**src/rtl/systolic_pkg.sv**
```systemverilog
// systolic_pkg: definitions shared by the systolic array and its input feeder.
//   DEF_ARRAY_SIZE / DEF_DATA_WIDTH : default tile dimension and operand width
//   feeder_state_t                  : feeder FSM states (LOAD, FEED)
//   lane_t                          : one operand lane at the default width
//   ctr_width()                     : bit width of a counter holding 0..n-1
package systolic_pkg;

  localparam int DEF_ARRAY_SIZE = 8;
  localparam int DEF_DATA_WIDTH = 8;

  typedef enum logic {
    LOAD = 1'b0,
    FEED = 1'b1
  } feeder_state_t;

  typedef logic [DEF_DATA_WIDTH-1:0] lane_t;

  // A counter for 0..n-1 never gets narrower than one bit.
  function automatic int ctr_width(input int n);
    return (n > 1) ? $clog2(n) : 1;
  endfunction

endpackage

```
**src/rtl/systolic_feeder_skew_select.sv**
```systemverilog
// skew_select: combinational diagonal-skew picker for one lane.
//   col  : the N operands this lane will ever carry, in k order
//   lane : lane index i (the lane's skew in cycles)
//   t    : current feed step
//   elem : col[t-i] when 0 <= t-i <= N-1, otherwise all zero
module skew_select
  import systolic_pkg::*;
#(
  parameter int ARRAY_SIZE = DEF_ARRAY_SIZE,
  parameter int DATA_WIDTH = DEF_DATA_WIDTH,
  localparam int KW = ctr_width(ARRAY_SIZE),
  localparam int TW = ctr_width(2 * ARRAY_SIZE - 1)
) (
  input  logic [DATA_WIDTH-1:0] col [ARRAY_SIZE],
  input  logic [KW-1:0]         lane,
  input  logic [TW-1:0]         t,
  output logic [DATA_WIDTH-1:0] elem
);

  // One guard bit so t < lane is detected instead of wrapping.
  logic [TW:0] t_ext_s;
  logic [TW:0] lane_ext_s;
  logic [TW:0] diff_s;

  // Window test and element pick; anything outside the window is forced to zero.
  always_comb begin
    t_ext_s    = {1'b0, t};
    lane_ext_s = (TW + 1)'(lane);
    diff_s     = t_ext_s - lane_ext_s;
    if ((t_ext_s >= lane_ext_s) && (diff_s < (TW + 1)'(ARRAY_SIZE))) begin
      elem = col[diff_s[KW-1:0]];
    end else begin
      elem = {DATA_WIDTH{1'b0}};
    end
  end

endmodule

```
**src/rtl/systolic_feeder.sv**
```systemverilog
// systolic_feeder: buffers one A/B tile (one k-slice per load beat) and streams
// it into the systolic array with lane i delayed i cycles and zero fill.
//   clk, rst             : clock, asynchronous active-high reset
//   in_valid / in_ready  : load handshake; in_ready is high only in LOAD
//   in_a_col[i]          : A[i][k] for beat k
//   in_b_row[j]          : B[k][j] for beat k
//   a_lanes / b_lanes    : registered skewed operands to the array
//   out_valid            : high on each of the 2N-1 feed cycles
//   out_first/tile_done  : first / last feed cycle of a tile
module systolic_feeder
  import systolic_pkg::*;
#(
  parameter int ARRAY_SIZE = DEF_ARRAY_SIZE,
  parameter int DATA_WIDTH = DEF_DATA_WIDTH
) (
  input  logic                  clk,
  input  logic                  rst,
  input  logic                  in_valid,
  output logic                  in_ready,
  input  logic [DATA_WIDTH-1:0] in_a_col [ARRAY_SIZE],
  input  logic [DATA_WIDTH-1:0] in_b_row [ARRAY_SIZE],
  output logic [DATA_WIDTH-1:0] a_lanes  [ARRAY_SIZE],
  output logic [DATA_WIDTH-1:0] b_lanes  [ARRAY_SIZE],
  output logic                  out_valid,
  output logic                  out_first,
  output logic                  tile_done
);

  localparam int KW = ctr_width(ARRAY_SIZE);
  localparam int TW = ctr_width(2 * ARRAY_SIZE - 1);
  localparam logic [KW-1:0] K_LAST = KW'(ARRAY_SIZE - 1);
  localparam logic [TW-1:0] T_LAST = TW'(2 * ARRAY_SIZE - 2);

  // Buffers are stored lane-major ([lane][k]) so each lane's column is a plain slice.
  logic [DATA_WIDTH-1:0] buf_a_q [ARRAY_SIZE][ARRAY_SIZE];
  logic [DATA_WIDTH-1:0] buf_a_d [ARRAY_SIZE][ARRAY_SIZE];
  logic [DATA_WIDTH-1:0] buf_b_q [ARRAY_SIZE][ARRAY_SIZE];
  logic [DATA_WIDTH-1:0] buf_b_d [ARRAY_SIZE][ARRAY_SIZE];

  feeder_state_t state_q, state_d;
  logic [KW-1:0] k_q, k_d;
  logic [TW-1:0] t_q, t_d;
  logic          load_fire_s;
  logic          feed_s;

  // The select stage lags the FSM by one cycle, so LOAD (in_ready) reopens
  // while the last slice is still being selected.
  logic [TW-1:0] sel_t_q, sel_t_d;
  logic          sel_valid_q, sel_valid_d;

  logic [DATA_WIDTH-1:0] a_sel_s [ARRAY_SIZE];
  logic [DATA_WIDTH-1:0] b_sel_s [ARRAY_SIZE];

  logic [DATA_WIDTH-1:0] a_lanes_q [ARRAY_SIZE];
  logic [DATA_WIDTH-1:0] a_lanes_d [ARRAY_SIZE];
  logic [DATA_WIDTH-1:0] b_lanes_q [ARRAY_SIZE];
  logic [DATA_WIDTH-1:0] b_lanes_d [ARRAY_SIZE];
  logic out_valid_q, out_valid_d;
  logic out_first_q, out_first_d;
  logic tile_done_q, tile_done_d;

  assign in_ready  = (state_q == LOAD);
  assign a_lanes   = a_lanes_q;
  assign b_lanes   = b_lanes_q;
  assign out_valid = out_valid_q;
  assign out_first = out_first_q;
  assign tile_done = tile_done_q;

  // Next-state logic: beat counting in LOAD, step counting in FEED.
  always_comb begin
    state_d     = state_q;
    k_d         = k_q;
    t_d         = t_q;
    load_fire_s = 1'b0;
    feed_s      = 1'b0;
    case (state_q)
      LOAD: begin
        load_fire_s = in_valid;
        if (in_valid) begin
          if (k_q == K_LAST) begin
            state_d = FEED;
            k_d     = {KW{1'b0}};
            t_d     = {TW{1'b0}};
          end else begin
            k_d = k_q + KW'(1);
          end
        end else begin
          k_d = k_q;
        end
      end
      FEED: begin
        feed_s = 1'b1;
        if (t_q == T_LAST) begin
          state_d = LOAD;
          t_d     = {TW{1'b0}};
        end else begin
          t_d = t_q + TW'(1);
        end
      end
      default: begin
        state_d = LOAD;
        k_d     = {KW{1'b0}};
        t_d     = {TW{1'b0}};
      end
    endcase
  end

  // Buffer write: an accepted beat fills slot k of every lane.
  always_comb begin
    buf_a_d = buf_a_q;
    buf_b_d = buf_b_q;
    if (load_fire_s) begin
      for (int i = 0; i < ARRAY_SIZE; i++) begin
        buf_a_d[i][k_q] = in_a_col[i];
        buf_b_d[i][k_q] = in_b_row[i];
      end
    end else begin
      buf_b_d = buf_b_q;
    end
  end

  // Select-stage inputs; t is parked at zero while idle.
  always_comb begin
    sel_valid_d = feed_s;
    if (feed_s) begin
      sel_t_d = t_q;
    end else begin
      sel_t_d = {TW{1'b0}};
    end
  end

  for (genvar gi = 0; gi < ARRAY_SIZE; gi++) begin : g_lane
    skew_select #(
      .ARRAY_SIZE(ARRAY_SIZE),
      .DATA_WIDTH(DATA_WIDTH)
    ) u_sel_a (
      .col (buf_a_q[gi]),
      .lane(KW'(gi)),
      .t   (sel_t_q),
      .elem(a_sel_s[gi])
    );
    skew_select #(
      .ARRAY_SIZE(ARRAY_SIZE),
      .DATA_WIDTH(DATA_WIDTH)
    ) u_sel_b (
      .col (buf_b_q[gi]),
      .lane(KW'(gi)),
      .t   (sel_t_q),
      .elem(b_sel_s[gi])
    );
  end

  // Output stage; lanes are gated so idle cycles never expose buffer contents.
  always_comb begin
    a_lanes_d   = '{default: {DATA_WIDTH{1'b0}}};
    b_lanes_d   = '{default: {DATA_WIDTH{1'b0}}};
    out_valid_d = sel_valid_q;
    out_first_d = sel_valid_q && (sel_t_q == {TW{1'b0}});
    tile_done_d = sel_valid_q && (sel_t_q == T_LAST);
    for (int i = 0; i < ARRAY_SIZE; i++) begin
      if (sel_valid_q) begin
        a_lanes_d[i] = a_sel_s[i];
        b_lanes_d[i] = b_sel_s[i];
      end else begin
        a_lanes_d[i] = {DATA_WIDTH{1'b0}};
        b_lanes_d[i] = {DATA_WIDTH{1'b0}};
      end
    end
  end

  // Control, select-stage and output registers.
  always_ff @(posedge clk or posedge rst) begin
    if (rst) begin
      state_q     <= LOAD;
      k_q         <= {KW{1'b0}};
      t_q         <= {TW{1'b0}};
      sel_t_q     <= {TW{1'b0}};
      sel_valid_q <= 1'b0;
      a_lanes_q   <= '{default: {DATA_WIDTH{1'b0}}};
      b_lanes_q   <= '{default: {DATA_WIDTH{1'b0}}};
      out_valid_q <= 1'b0;
      out_first_q <= 1'b0;
      tile_done_q <= 1'b0;
    end else begin
      state_q     <= state_d;
      k_q         <= k_d;
      t_q         <= t_d;
      sel_t_q     <= sel_t_d;
      sel_valid_q <= sel_valid_d;
      a_lanes_q   <= a_lanes_d;
      b_lanes_q   <= b_lanes_d;
      out_valid_q <= out_valid_d;
      out_first_q <= out_first_d;
      tile_done_q <= tile_done_d;
    end
  end

  // Tile buffer storage; contents are don't-care until loaded.
  always_ff @(posedge clk) begin
    buf_a_q <= buf_a_d;
    buf_b_q <= buf_b_d;
  end

endmodule

```
**config.mk**
```make
export PLATFORM = asap7
export DESIGN_NAME = systolic_feeder
export DESIGN_NICKNAME = d
export VERILOG_FILES = /design/src/rtl/systolic_pkg.sv /design/src/rtl/systolic_feeder_skew_select.sv /design/src/rtl/systolic_feeder.sv
export SDC_FILE = /design/constraint.sdc
export NUM_CORES = 1
export LEC_CHECK = 0
export BUFFER_PORTS_ARGS = -buffer_cell BUFx2_ASAP7_75t_R
export CORE_UTILIZATION = 56
export CORNER = BC
export CTS_CLUSTER_SIZE = 28
export DETAILED_ROUTE_END_ITERATION = 8
export HOLD_SLACK_MARGIN = 12.0
export PLACE_DENSITY = 0.76
export SETUP_SLACK_MARGIN = 2.0
export SLEW_MARGIN = 10
export SYNTH_ARGS = -nofsm -noshare
export SYNTH_HDL_FRONTEND = slang
export SYNTH_SLANG_ARGS = --single-unit
```
**constraint.sdc**
```tcl
# times in ps, capacitances in fF
create_clock -name clk -period 360 [get_ports clk]
set_input_delay 18 -clock clk [delete_from_list [all_inputs] [get_ports clk]]
set_output_delay 18 -clock clk [all_outputs]
set_load 10 [all_outputs]
```
==> flow_summary.ini <==
[outcome]
status = complete, no violations

[timing]
drv_slew = 0
period_minus_slack_ps = 304
max_freq_ghz = 3.29
finClkSkew_ps = 10.9
setup_tns_ps = 0
fin_hold_ws_ps = 18.0
rsz0062_at_grt = false
finalHoldViolCount = 0
setup_viol = 0
worstMarginPinSlew_ps = 244
slew_headroom_pct = 23.8
min_period_over_period_pct = 84.4

[global_route]
track_usage_pct = 13.7
grt_max_degree = 81
grt_pass1_wl_mm = 26.2
grt_pass1_vias = 48200
grt_overflow = 0

[detailed_routing]
dr.pass1.iters = 6
vias = 53400
drt_iter0_drc = 1328
drt-total-wl_mm = 17.3
wl_m2_mm = 6.34
wl_m4_mm = 1.92
ant_nets = 0
wl_per_cell_um = 2.43
drcViolationCount = 0
vias_per_cell = 7.51
dr_wl_m3_mm = 8.71

[cells_and_area]
final_cell_mix = BUFx2 (1214), DFFHQNx1 (1024), AO21x1 (1023)
stdcell_count = 7111
seq_area_um2 = 353
fill_cells = 6633
multi_input_area_um2 = 326
area_growth_pct = 14.8
antennaDiodeCount = 0
drive_above_1_share_pct = 34.1
final_nets = 6857
layout.cells.most_common = BUFx2

[pwr]
vdd_drop_max_mv = 13.0
power_uw = 26500
pwr_density_cell_nw_per_um2 = 31200
p_leak_uw = 0.503

[floorplanning]
coreArea_um2 = 1310
io_pins = 263
die_h_um = 38.4
row_count = 134
initial_core_util_pct = 56.4
die_w_um = 38.4
dieArea_um2 = 1470

[setup_path]
path_max_fanout = 49
critical_path_class = reg2reg
cp-endpoint = b_lanes[5]$_DFF_PP0_
cp-end-kind = flop
arrival_ps = 379
crit_start = sel_t_q[0]$_DFF_PP0_
cp.required_ps = 435
rrSetupSlack_ps = 56
reg2reg_depth = 6
r2r-start = sel_t_q[0]$_DFF_PP0_
cp-start-kind = flop
r2r-end = b_lanes[5]$_DFF_PP0_

[yosys]
synthCells = 5604
ys_seq_elements = 1168
synth_seq_area_share_pct = 47.7
yosysWarnings = 1
syn-cell-area_um2 = 740
synthDistinctLibCells = 40
ys.flop_type = DFFHQNx1
ys_async_sr_fraction_pct = 12.3
syn_area_per_cell_um2 = 0.132

[clock_network]
clock-sinks = 1168
numCtsBuffers = 58
insertion_delay_ps = 90
cts_setup_buffers = 0
cts_root_buf = BUFx8
cts.htree.levels = 2
clockBufferDepth = 3
cts_tree = built
clkTransAtPathRegs_ps = 14
cts-resized-gates = 0

[placed_design]
dp_hpwl_mm = 10.0
portBuffers = 262
place_inst = 6057
gp_congestion = 0.565

[worst_hold_path]
min_path_type = in2async

[job]
drv_cap = 0
[worst min-delay path by stage]
stage,slack [ps],from,depth (start not counted),to
after global placement,43,in_b_row[31],2,buf_b_q[207]$_DFFE_PP_
after CTS,12,in_a_col[54],7,buf_a_q[446]$_DFFE_PP_
after global routing,13,in_b_row[37],8,buf_b_q[293]$_DFFE_PP_
final,18,rst,8,a_lanes[1]$_DFF_PP0_
after detailed placement,42,in_b_row[63],2,buf_b_q[463]$_DFFE_PP_
after floorplan,22,in_a_col[0],1,buf_a_q[0]$_DFFE_PP_
[synth_stat cells (50+ instances only)]
master / instances / share of area [%]
BUFx2: 269 / 2.6
BUFx3: 93 / 1.1
NOR2x1: 762 / 9.0
INVx1: 543 / 3.2
AO21x1: 1023 / 12
OA21x2: 98 / 1.4
NAND2x1: 428 / 5.1
DFFASRHQNx1: 144 / 7.4
AND3x1: 87 / 1.0
OR3x1: 166 / 2.0
DFFHQNx1: 1024 / 40
AND2x2: 283 / 3.3
OAI21x1: 50 / 0.79
OA211x2: 419 / 6.6
[kinds of logic (layout without fill, tap and decap cells)]
logic type | after synthesis | in the layout | share of synthesized area [%]
other | 1 | 144 | 0.00591
DFF | 1168 | 1168 | 47.7
buffers and inverters | 974 | 2002 | 8.28
AOI/OAI and AO/OA | 1685 | 1685 | 22.7
and+or+nand+nor | 1764 | 1764 | 21.1
xor gates and xnor gates | 12 | 12 | 0.264
[routing by layer]
layer  share of wire (%)  track usage, %  up-vias
M7                     0               0        -
M6                     0               0        0
M5                   1.8            1.71        0
M4                    11            2.47      304
M3                    50            29.3     3328
M2                    37            33.2    29300
M1                     -               -    20500
[worst max-delay path: stages, from the launching register on]
cell and delay (ps):
DFFASRHQNx1 85, INVx4 46, BUFx6f 39, BUFx3 34, OA211x2 33, OR3x1 21
AND3x1 13
[cell type report]
type | count | share of cell area (%)
well taps | 336 | 1.15
tie cells | 144 | 0.741
multi-input cells | 3461 | 38.4
clock inverters | 21 | 0.309
clock buffers | 88 | 2.75
repair buffers | 1345 | 12.3
flip-flops and latches | 1168 | 41.6
inverters | 548 | 2.84
[stage by stage]
step	utilization (%)	area, um2	worst slack [ps]
after global placement	57.5	755	72.8
after detailed placement	57.5	755	69.9
after global routing	64.7	850	41.4
after CTS	64.7	850	61.6
final	64.7	850	56.0
after floorplan	-	747	72.8
[flip-flops by register name (all words and copies together) (netlist names)]
register,count
a_lanes,64
b_lanes,64
buf_a_q,512
buf_b_q,512
k_q,3
out_first,1
out_valid,1
out_valid_d,1
sel_t_q,4
state_q,1
t_q,4
tile_done,1
[report_power, final]
| group | total (uW) | internal [uW] | switching, uW |
|---|---|---|---|
| registers | 11100 | 9320 | 1760 |
| logic | 11800 | 6140 | 5620 |
| clock network | 3650 | 1870 | 1780 |
[what timing repair did]
| action | CTS | global route |
|---|---|---|
| setup endpoints to repair | 0 | 0 |
| hold buffers | 945 | 0 |
| hold endpoints to repair | 1096 | 0 |
No activity file was read; power rests on OpenSTA's default activity.
